$ cat config.mk
export PLATFORM = ihp-sg13g2
export DESIGN_NAME = risc_regfile_sb
export DESIGN_NICKNAME = d
export VERILOG_FILES = /design/src/rtl/risc_rf_pkg.sv /design/src/rtl/risc_rf_scoreboard.sv /design/src/rtl/risc_regfile_sb.sv
export SDC_FILE = /design/constraint.sdc
export NUM_CORES = 1
export LEC_CHECK = 0
export ABC_AREA = 1
export ABC_CLOCK_PERIOD_IN_PS = 1700
export BUFFER_PORTS_ARGS = -buffer_cell sg13g2_buf_2
export CAP_MARGIN = 40
export CELL_PAD_IN_SITES_DETAIL_PLACEMENT = 0
export CELL_PAD_IN_SITES_GLOBAL_PLACEMENT = 1
export CORE_ASPECT_RATIO = 0.6
export CORE_MARGIN = 22
export CORE_UTILIZATION = 50
export DETAILED_ROUTE_END_ITERATION = 8
export PLACE_DENSITY_LB_ADDON = 0.1
export REMOVE_ABC_BUFFERS = 1
export SLEW_MARGIN = 20
export SYNTH_ARGS = -nofsm -noshare
export SYNTH_HDL_FRONTEND = slang
export SYNTH_SLANG_ARGS = --single-unit
$ cat constraint.sdc
create_clock -name clk -period 1.7 [get_ports clk]
set_input_delay 0.085 -clock clk [delete_from_list [all_inputs] [get_ports clk]]
set_output_delay 0.085 -clock clk [all_outputs]
set_load 0.02 [all_outputs]
$ cat src/rtl/risc_rf_pkg.sv
// Shared defaults and reset-value helper for the RISC register file.
package risc_rf_pkg;

  localparam int unsigned DEF_DATA_W   = 8;
  localparam int unsigned DEF_ADDR_W   = 3;
  localparam int unsigned DEF_RST_STEP = 32'h22;

  // Reset value of register idx; callers truncate to DATA_W (mod 2**DATA_W).
  function automatic logic [31:0] rst_val(input int unsigned idx,
                                          input int unsigned step,
                                          input bit          zero_r0);
    if (zero_r0 && idx == 0) return 32'h0;
    return 32'(idx * step);
  endfunction

endpackage

$ cat src/rtl/risc_rf_scoreboard.sv
// Load scoreboard: per-register pending bits, pending count, issue/return
// error pulses and operand-ready lookup for both read ports.
module risc_rf_scoreboard
  import risc_rf_pkg::*;
#(
  parameter int unsigned ADDR_W  = DEF_ADDR_W,
  parameter bit          BYPASS  = 1'b1,
  parameter bit          ZERO_R0 = 1'b0
) (
  input  logic              clk,
  input  logic              rst_n,
  input  logic              ld_iss_vld,
  input  logic [ADDR_W-1:0] ld_iss_dst,
  input  logic              ld_ret_vld,
  input  logic [ADDR_W-1:0] ld_ret_dst,
  input  logic [ADDR_W-1:0] opnda_addr,
  input  logic [ADDR_W-1:0] opndb_addr,
  output logic [ADDR_W:0]   pending_cnt,
  output logic              iss_err,
  output logic              ret_err,
  output logic              opnda_rdy_c,
  output logic              opndb_rdy_c
);

  localparam int unsigned DEPTH = 2**ADDR_W;
  localparam int unsigned CNT_W = ADDR_W + 1;

  logic [DEPTH-1:0] pending_q, pending_d;
  logic [CNT_W-1:0] cnt_q, cnt_d;
  logic             iss_err_q, iss_err_d;
  logic             ret_err_q, ret_err_d;
  logic             iss_eff, ret_eff, cnt_inc, cnt_dec;

  // Next pending state; issue beats return on the same register, and the
  // counter follows the actual bit transitions so it always equals popcount.
  always_comb begin
    iss_eff   = ld_iss_vld && !(ZERO_R0 && ld_iss_dst == '0);
    ret_eff   = ld_ret_vld && !(ZERO_R0 && ld_ret_dst == '0);
    pending_d = pending_q;
    if (ret_eff) pending_d[ld_ret_dst] = 1'b0;
    if (iss_eff) pending_d[ld_iss_dst] = 1'b1;
    cnt_inc   = iss_eff && !pending_q[ld_iss_dst];
    cnt_dec   = ret_eff && pending_q[ld_ret_dst] &&
                !(iss_eff && ld_iss_dst == ld_ret_dst);
    cnt_d     = cnt_q;
    if (cnt_inc && !cnt_dec)      cnt_d = cnt_q + CNT_W'(1);
    else if (cnt_dec && !cnt_inc) cnt_d = cnt_q - CNT_W'(1);
    iss_err_d = iss_eff && pending_q[ld_iss_dst];
    ret_err_d = ret_eff && !pending_q[ld_ret_dst];
  end

  // Scoreboard state and error pulse registers.
  always_ff @(posedge clk or negedge rst_n) begin
    if (!rst_n) begin
      pending_q <= '0;
      cnt_q     <= '0;
      iss_err_q <= 1'b0;
      ret_err_q <= 1'b0;
    end else begin
      pending_q <= pending_d;
      cnt_q     <= cnt_d;
      iss_err_q <= iss_err_d;
      ret_err_q <= ret_err_d;
    end
  end

  // Operand readiness; a same-cycle return resolves the hazard when bypassing.
  always_comb begin
    opnda_rdy_c = !pending_q[opnda_addr] ||
                  (BYPASS && ld_ret_vld && ld_ret_dst == opnda_addr);
    opndb_rdy_c = !pending_q[opndb_addr] ||
                  (BYPASS && ld_ret_vld && ld_ret_dst == opndb_addr);
    if (ZERO_R0 && opnda_addr == '0) opnda_rdy_c = 1'b1;
    if (ZERO_R0 && opndb_addr == '0) opndb_rdy_c = 1'b1;
  end

  assign pending_cnt = cnt_q;
  assign iss_err     = iss_err_q;
  assign ret_err     = ret_err_q;

endmodule

$ cat src/rtl/risc_regfile_sb.sv
// Register file with dual write ports (ALU, load return), optional bypass,
// optional hard-wired r0 and a load scoreboard.
module risc_regfile_sb
  import risc_rf_pkg::*;
#(
  parameter int unsigned DATA_W   = DEF_DATA_W,
  parameter int unsigned ADDR_W   = DEF_ADDR_W,
  parameter int unsigned RST_STEP = DEF_RST_STEP,
  parameter bit          BYPASS   = 1'b1,
  parameter bit          ZERO_R0  = 1'b0
) (
  input  logic              clk,
  input  logic              rst_n,
  input  logic [ADDR_W-1:0] opnda_addr,
  input  logic [ADDR_W-1:0] opndb_addr,
  output logic [DATA_W-1:0] oprnd_a,
  output logic [DATA_W-1:0] oprnd_b,
  output logic              opnda_rdy,
  output logic              opndb_rdy,
  input  logic              reg_wr_vld,
  input  logic [ADDR_W-1:0] dst,
  input  logic [DATA_W-1:0] rslt,
  input  logic              ld_iss_vld,
  input  logic [ADDR_W-1:0] ld_iss_dst,
  input  logic              ld_ret_vld,
  input  logic [ADDR_W-1:0] ld_ret_dst,
  input  logic [DATA_W-1:0] dmdataout,
  output logic [ADDR_W:0]   pending_cnt,
  output logic              wr_conflict,
  output logic              iss_err,
  output logic              ret_err
);

  localparam int unsigned DEPTH = 2**ADDR_W;

  logic [DATA_W-1:0] regs_q [DEPTH];
  logic [DATA_W-1:0] regs_d [DEPTH];
  logic              alu_we, ld_we, conflict_d, wr_conflict_q;

  // Write arbitration: ALU wins a same-address collision, load data dropped.
  always_comb begin
    alu_we     = reg_wr_vld && !(ZERO_R0 && dst == '0);
    conflict_d = alu_we && ld_ret_vld && ld_ret_dst == dst;
    ld_we      = ld_ret_vld && !(ZERO_R0 && ld_ret_dst == '0) && !conflict_d;
    regs_d     = regs_q;
    if (ld_we)  regs_d[ld_ret_dst] = dmdataout;
    if (alu_we) regs_d[dst]        = rslt;
  end

  // Data array and conflict pulse register.
  always_ff @(posedge clk or negedge rst_n) begin
    if (!rst_n) begin
      for (int unsigned i = 0; i < DEPTH; i++) begin
        regs_q[i] <= DATA_W'(rst_val(i, RST_STEP, ZERO_R0));
      end
      wr_conflict_q <= 1'b0;
    end else begin
      regs_q        <= regs_d;
      wr_conflict_q <= conflict_d;
    end
  end

  // Read muxes: ALU bypass over load bypass over stored value.
  always_comb begin
    oprnd_a = regs_q[opnda_addr];
    oprnd_b = regs_q[opndb_addr];
    if (BYPASS) begin
      if (reg_wr_vld && dst == opnda_addr)             oprnd_a = rslt;
      else if (ld_ret_vld && ld_ret_dst == opnda_addr) oprnd_a = dmdataout;
      if (reg_wr_vld && dst == opndb_addr)             oprnd_b = rslt;
      else if (ld_ret_vld && ld_ret_dst == opndb_addr) oprnd_b = dmdataout;
    end
    if (ZERO_R0 && opnda_addr == '0) oprnd_a = '0;
    if (ZERO_R0 && opndb_addr == '0) oprnd_b = '0;
  end

  // Load scoreboard.
  risc_rf_scoreboard #(
    .ADDR_W  (ADDR_W),
    .BYPASS  (BYPASS),
    .ZERO_R0 (ZERO_R0)
  ) u_sb (
    .clk         (clk),
    .rst_n       (rst_n),
    .ld_iss_vld  (ld_iss_vld),
    .ld_iss_dst  (ld_iss_dst),
    .ld_ret_vld  (ld_ret_vld),
    .ld_ret_dst  (ld_ret_dst),
    .opnda_addr  (opnda_addr),
    .opndb_addr  (opndb_addr),
    .pending_cnt (pending_cnt),
    .iss_err     (iss_err),
    .ret_err     (ret_err),
    .opnda_rdy_c (opnda_rdy),
    .opndb_rdy_c (opndb_rdy)
  );

  assign wr_conflict = wr_conflict_q;

endmodule
== After elaboration in Yosys (flattened, before gate mapping) ==
Index checks and enable logic that the tools add are counted.

* Output and inout bits: 25
* Input port bits: 36
* Logic and storage cells: 104
* Register bits after elaboration: 79

* Bitwise logic cells: 7
* Mux-type cells: 34
* Order comparisons: 12
* Reductions and logical operators: 30
* Eq/ne operators: 6
* Add/sub/neg operators: 2

{| class="wikitable"
|+ Operators with widths
! operator !! number
|-
| bitwise mux 64 bit || 2
|-
| two-way mux 64 bit || 2
|-
| two-way mux 8 bit || 12
|-
| binary-select mux 8 bit (select 3 bit) || 2
|-
| demux 8 bit (select 3 bit) || 2
|-
| logical AND 1 bit || 19
|-
| == test 3 bit || 6
|-
| >= comparator 4 bit, second input constant || 4
|-
| less-than comparator 3 x 4 -> 1 bit, second input constant || 4
|-
| NOT 3 -> 4 bit || 4
|-
| binary-select mux 1 bit (select 3 bit) || 4
|-
| bitwise AND 8 bit || 1
|-
| zero test 1 bit || 8
|-
| less-than comparator 4 x 1 -> 1 bit, second input constant || 2
|-
| two-way mux 4 bit || 2
|-
| NOT 8 bit || 1
|-
| bitwise OR 8 bit || 1
|-
| demux 1 bit (select 3 bit) || 2
|-
| >= comparator 3 x 1 -> 1 bit, second input constant || 2
|-
| two-way mux 1 bit || 6
|-
| adder 4 x 1 -> 4 bit, second input constant || 1
|-
| subtractor 4 x 1 -> 4 bit, second input constant || 1
|-
| logical OR 1 bit || 2
|-
| nonzero test 2 bit || 1
|}

== Longest topological paths before layout ==
* Depth after elaboration: 9
* Gate-level depth with buffers: 14
* Gate-level depth less buffers: 13

== Hierarchy ==
Synthesis repeated with hierarchy kept, for this count alone.

* Cells, all modules: 995
* Area total of the unflattened synthesis: 12,170.9 um^2

{| class="wikitable"
|+ By module, submodules not included
! module !! times used !! sequential area each (um^2) !! area each (um^2) !! cells each
|-
| risc_regfile_sb || 1 || 3,184.3 || 10,115.2 || 828
|-
| risc_rf_scoreboard || 1 || 685.8 || 2,055.7 || 167
|}

== Worst setup path before layout ==
Ideal clock, no wire load.

* Kind: reg-to-reg
* From: register u_sb.pending_q[0]
* To: register u_sb.cnt_q[2] (netlist: u_sb.pending_cnt[2])
* Buffers on the path: 0
* Path slack: 0.621 ns
* Period minus slack after synthesis: 1.079 ns
* Stages on the path, launching flop included: 11
* Library setup time: 0.122 ns
* Data arrival time: 0.957 ns
* Data required time: 1.578 ns
* Path through: dfrbpq_1 -> nand2b_2 -> nand3_1 -> nand2_2 -> nor3_2 -> inv_2 -> nor2_2 -> xnor2_1 -> xor2_1 -> nand2b_1 -> o21ai_1

* Longest elaborated chain between the ends: 7
* Elaborated cells between the ends (all ways): 14
* Classes of those cells: mux: 5; reduce/logical: 9

{| class="wikitable"
|+ Ends and longest elaborated chain
! item !! line !! text
|-
| from (decl) || risc_rf_scoreboard.sv:28 || <nowiki>logic [DEPTH-1:0] pending_q, pending_d;</nowiki>
|-
| from (signal assigned) || risc_rf_scoreboard.sv:60 || <nowiki>pending_q <= pending_d;</nowiki>
|-
| binary-select mux 1 bit (select 3 bit), on equally long branches || risc_rf_scoreboard.sv:43, risc_rf_scoreboard.sv:42 ||
|-
| two-way mux 1 bit, on equally long branches || risc_rf_scoreboard.sv:43, risc_rf_scoreboard.sv:42 ||
|-
| logical AND 1 bit / zero test 1 bit (equally long branches) || risc_rf_scoreboard.sv:43, risc_rf_scoreboard.sv:42 ||
|-
| logical AND 1 bit, on equally long branches || risc_rf_scoreboard.sv:43, risc_rf_scoreboard.sv:42 ||
|-
| zero test 1 bit, on equally long branches || risc_rf_scoreboard.sv:46, risc_rf_scoreboard.sv:47 ||
|-
| logical AND 1 bit, on equally long branches || risc_rf_scoreboard.sv:46, risc_rf_scoreboard.sv:47 ||
|-
| two-way mux 4 bit / nonzero test 2 bit (equally long branches) || - ||
|-
| to (signal assigned) || risc_rf_scoreboard.sv:61 || <nowiki>cnt_q <= cnt_d;</nowiki>
|-
| to (decl) || risc_rf_scoreboard.sv:29 || <nowiki>logic [CNT_W-1:0] cnt_q, cnt_d;</nowiki>
|}

Several ways; a longest one is shown, not always the timed one. The select of a mux whose other input is x is not followed.
A chain may end at the register's enable or synchronous reset.

== Worst setup path after layout ==
* From: input port opndb_addr[0]
* To: output port oprnd_b[1]

* Longest elaborated chain between the ends: 6
* Elaborated cells between the ends (all ways): 10
* Classes of those cells: eq/ne: 2; mux: 5; bitwise: 1; reduce/logical: 2

{| class="wikitable"
|+ Ends and longest elaborated chain
! item !! line !! text
|-
| from (decl) || risc_regfile_sb.sv:15 || <nowiki>input logic [ADDR_W-1:0] opndb_addr,</nowiki>
|-
| NOT 3 -> 4 bit (not written as such) || risc_regfile_sb.sv:66 || <nowiki>oprnd_b = regs_q[opndb_addr];</nowiki>
|-
| binary-select mux 8 bit (select 3 bit) || risc_regfile_sb.sv:66 ||
|-
| two-way mux 8 bit (not written as such) (2 in series) || risc_regfile_sb.sv:66 ||
|-
| two-way mux 8 bit || risc_regfile_sb.sv:71 || <nowiki>else if (ld_ret_vld && ld_ret_dst == opndb_addr) oprnd_b = dmdataout;</nowiki>
|-
| two-way mux 8 bit (*) || risc_regfile_sb.sv:70 || <nowiki>if (reg_wr_vld && dst == opndb_addr) oprnd_b = rslt;</nowiki>
|-
| to (decl) || risc_regfile_sb.sv:17 || <nowiki>output logic [DATA_W-1:0] oprnd_b,</nowiki>
|}

Every way passes the cells marked *; elsewhere a longest branch is shown, timed or not. The select of a mux whose other input is x is not followed.

==> impl_metrics.tcl <==
set metrics [dict create \
    clock_path_buffers 2 \
    netlist_area_sq_um 10290 \
    max_cap_violations 0 \
    final_antenna_net_count 0 \
    synth.largest_area_cell "dfrbpq_1" \
    n_tap_cell 0 \
    grt_pass1_wl_mm 46.76 \
    synth_seq_cells 79 \
    cp-end-kind "output pin" \
    drv_fanout 1 \
    min_path_cells 3 \
    worstMarginPinSlew_ns 0.4093 \
    wl_metal2_mm 12.89 \
    synth_area_leaders "dfrbpq_1 38%, o21ai_1 13%, a21oi_1 8.5%" \
    max_freq_mhz 671.4 \
    grt_usage_pct 11.86 \
    hold_path_end "regs_q[52]$_DFF_PN0_" \
    final_nets 957 \
    vias 6435 \
    holdWs_ns 0.02416 \
    reg2reg_slack_ns 0.33 \
    cts.sinks 79 \
    grt_max_degree 17 \
    die_h_microns 155.1 \
    arrival_ns 1.40 \
    core_area_sq_um 20260 \
    max_slew_margin_pct 83.68 \
    hp-class "in2reg" \
    hp-start "dmdataout[4]" \
    path_clk_slew_ns 0.03 \
    status "finished, violations left" \
    finalClockSkew_ns 0.008074 \
    insertion_delay_ns 0.30 \
    timing_worst_setup_path_type "in2out" \
    fin_tns_setup_ns 0 \
    gr-total-overflow 0 \
    via_per_inst 6.995 \
    die-area_sq_um 35550 \
    p_total_mw 6.509 \
    final_layout_size_suffix_gt1_share_pct 15.33 \
    row_count 29 \
    period_share_pct 87.61 \
    regArea_sq_um 3870 \
    first_global_vias 6358 \
    cts_buffers 17 \
    synth-seq-area-share_pct 37.63 \
    reg2regPathDepth 11 \
    p_leak_nw 590.2 \
    cts_tree "done" \
    violations "fanout limit" \
    firstDrtPassIters 5 \
    rsz0062_at_grt "false" \
    insertedDiodeCount 0 \
    peakVddDrop_uv 7682 \
    fillers 1160 \
    antenna_found_initial 0 \
    cts_max_level 4 \
    synth_top_cell_area_share_pct 37.63 \
    synth_cell_types 34 \
    fin_util_pct 58.16 \
    r2r_start "u_sb.pending_q[6]$_DFF_PN0_" \
    setup_viol_count_final 0 \
    drt-wirelength-per-cell_microns 34.10 \
    cp.required_ns 1.62 \
    ys_warn_count 1 \
    metal3_length_mm 16.63 \
    drv_slew 0 \
    drc 0 \
    multiInputGateArea_sq_um 5202 \
    gp_congestion 0.5229 \
    num_io_pins 61 \
    io_buffers 60 \
    synth_area_per_cell_sq_um 12.91 \
    place_ws_ns 0.2539 \
    die_width_microns 229.2 \
    cts_resized 0 \
    critPathMaxFanout 8 \
    hold_viol 0 \
    postSynthCellCount 797 \
    crit_path_start_kind "primary input" \
    dr_wl_metal4_mm 1.762 \
    r2r_end "u_sb.pending_cnt[3]$_DFFE_PN0P_" \
    power_density_nw_per_um2 552.4 \
    cts_root_buffer "buf_8" \
    start_util_pct 50.78 \
    fin_ws_ns 0.2107 \
    syn_to_final_growth_pct 14.53 \
    drtIter0Drc 479 \
    dp_hpwl_mm 25.05 \
    drt-total-wl_mm 31.38 \
    final.min_clock_period_ns 1.489 \
]
-- how the worst max path moves through the flow --
stage                  startpoint  slack (ns)  depth (start not counted)          to
finish              opndb_addr[0]        0.21                         10  oprnd_b[1]
detailed placement  opndb_addr[2]        0.25                         10  oprnd_b[1]
floorplan           opndb_addr[2]        0.46                          7  oprnd_b[5]
global placement    opndb_addr[2]        0.27                         10  oprnd_b[1]
global route        opndb_addr[2]        0.14                         10  oprnd_b[1]
CTS                 opndb_addr[2]        0.26                         10  oprnd_b[1]
-- layout by cell type (no fill, tap or decap), drive strengths merged --
master | synthesis | layout
nand2b | 4 | 4
dlygate4sd3 | 0 | 3
nand4 | 5 | 5
nand2 | 101 | 101
nor2 | 39 | 39
o21ai | 145 | 145
a21o | 5 | 5
xor2 | 8 | 8
nor2b | 3 | 3
a22oi | 59 | 59
a221oi | 2 | 2
buf | 48 | 167
nor4 | 2 | 2
xnor2 | 5 | 5
nor3 | 10 | 10
dfrbpq | 79 | 79
inv | 115 | 116
a21oi | 97 | 97
nand3b | 2 | 2
nand3 | 68 | 68
-- what timing repair did --
item	in CTS	in global routing
hold buffers	2	1
setup buffers	0	0
endpoints found under the hold margin	4	1
-- area by class of cell --
class,count,area share [%]
multi-input combinational,555,44.15
sequential,79,32.85
timing repair buffer,153,10.63
clock buffer,17,6.360
inverter,115,5.975
clock inverter,1,0.04620
-- stage by stage --
| step | cell area, sq um | cells |
|---|---|---|
| after global placement | 10980 | 899 |
| after global routing | 11780 | 920 |
| after detailed placement | 10980 | 899 |
| after CTS | 11770 | 919 |
| final | 11780 | 920 |
| after floorplan | 9776 | 749 |
-- Yosys cell counts (all sizes together) --
library cell / n
nand2b: 4
nor4: 2
a22oi: 59
xnor2: 5
inv: 115
buf: 48
a221oi: 2
a21oi: 97
nand3b: 2
dfrbpq: 79
o21ai: 145
nand4: 5
nor2b: 3
xor2: 8
a21o: 5
nand3: 68
nand2: 101
nor3: 10
nor2: 39
-- worst max-delay path, cell delays in order --
cell	delay, ns
buf_2	0.14
inv_2	0.11
buf_1	0.26
buf_1	0.24
a21oi_1	0.07
a21oi_1	0.09
a22oi_1	0.09
o21ai_1	0.11
o21ai_1	0.08
buf_2	0.12
-- flip-flops by register name (all words and copies together), names as in the netlist --
signal and count:
u_sb.pending_q 8, u_sb.ret_err 1, regs_q 64, u_sb.iss_err 1, wr_conflict 1, u_sb.pending_cnt 4
-- power by group --
part           switching [mW]  internal (mW)  total, mW
registers               0.211           3.03       3.24
clock network           0.640           1.41       2.05
logic                   0.779          0.439       1.22
-- metal layers --
metal	part of all wire [%]	up-vias	GRT usage, %
Metal3	53	308	22.61
Metal4	5.6	9	0.1259
Metal2	41	3072	24.84
Metal5	0.29	-	0
Metal1	-	3046	-
-- kinds of logic (layout without fill, tap and decap cells) --
group	after synthesis	in the layout	share of synthesized area, %
compound gates	308	308	28.52
xor+xnor	13	13	1.835
buf+inv	163	286	11.82
flops	79	79	37.63
simple gates	234	234	20.20
(Power assumes the default switching activity.)
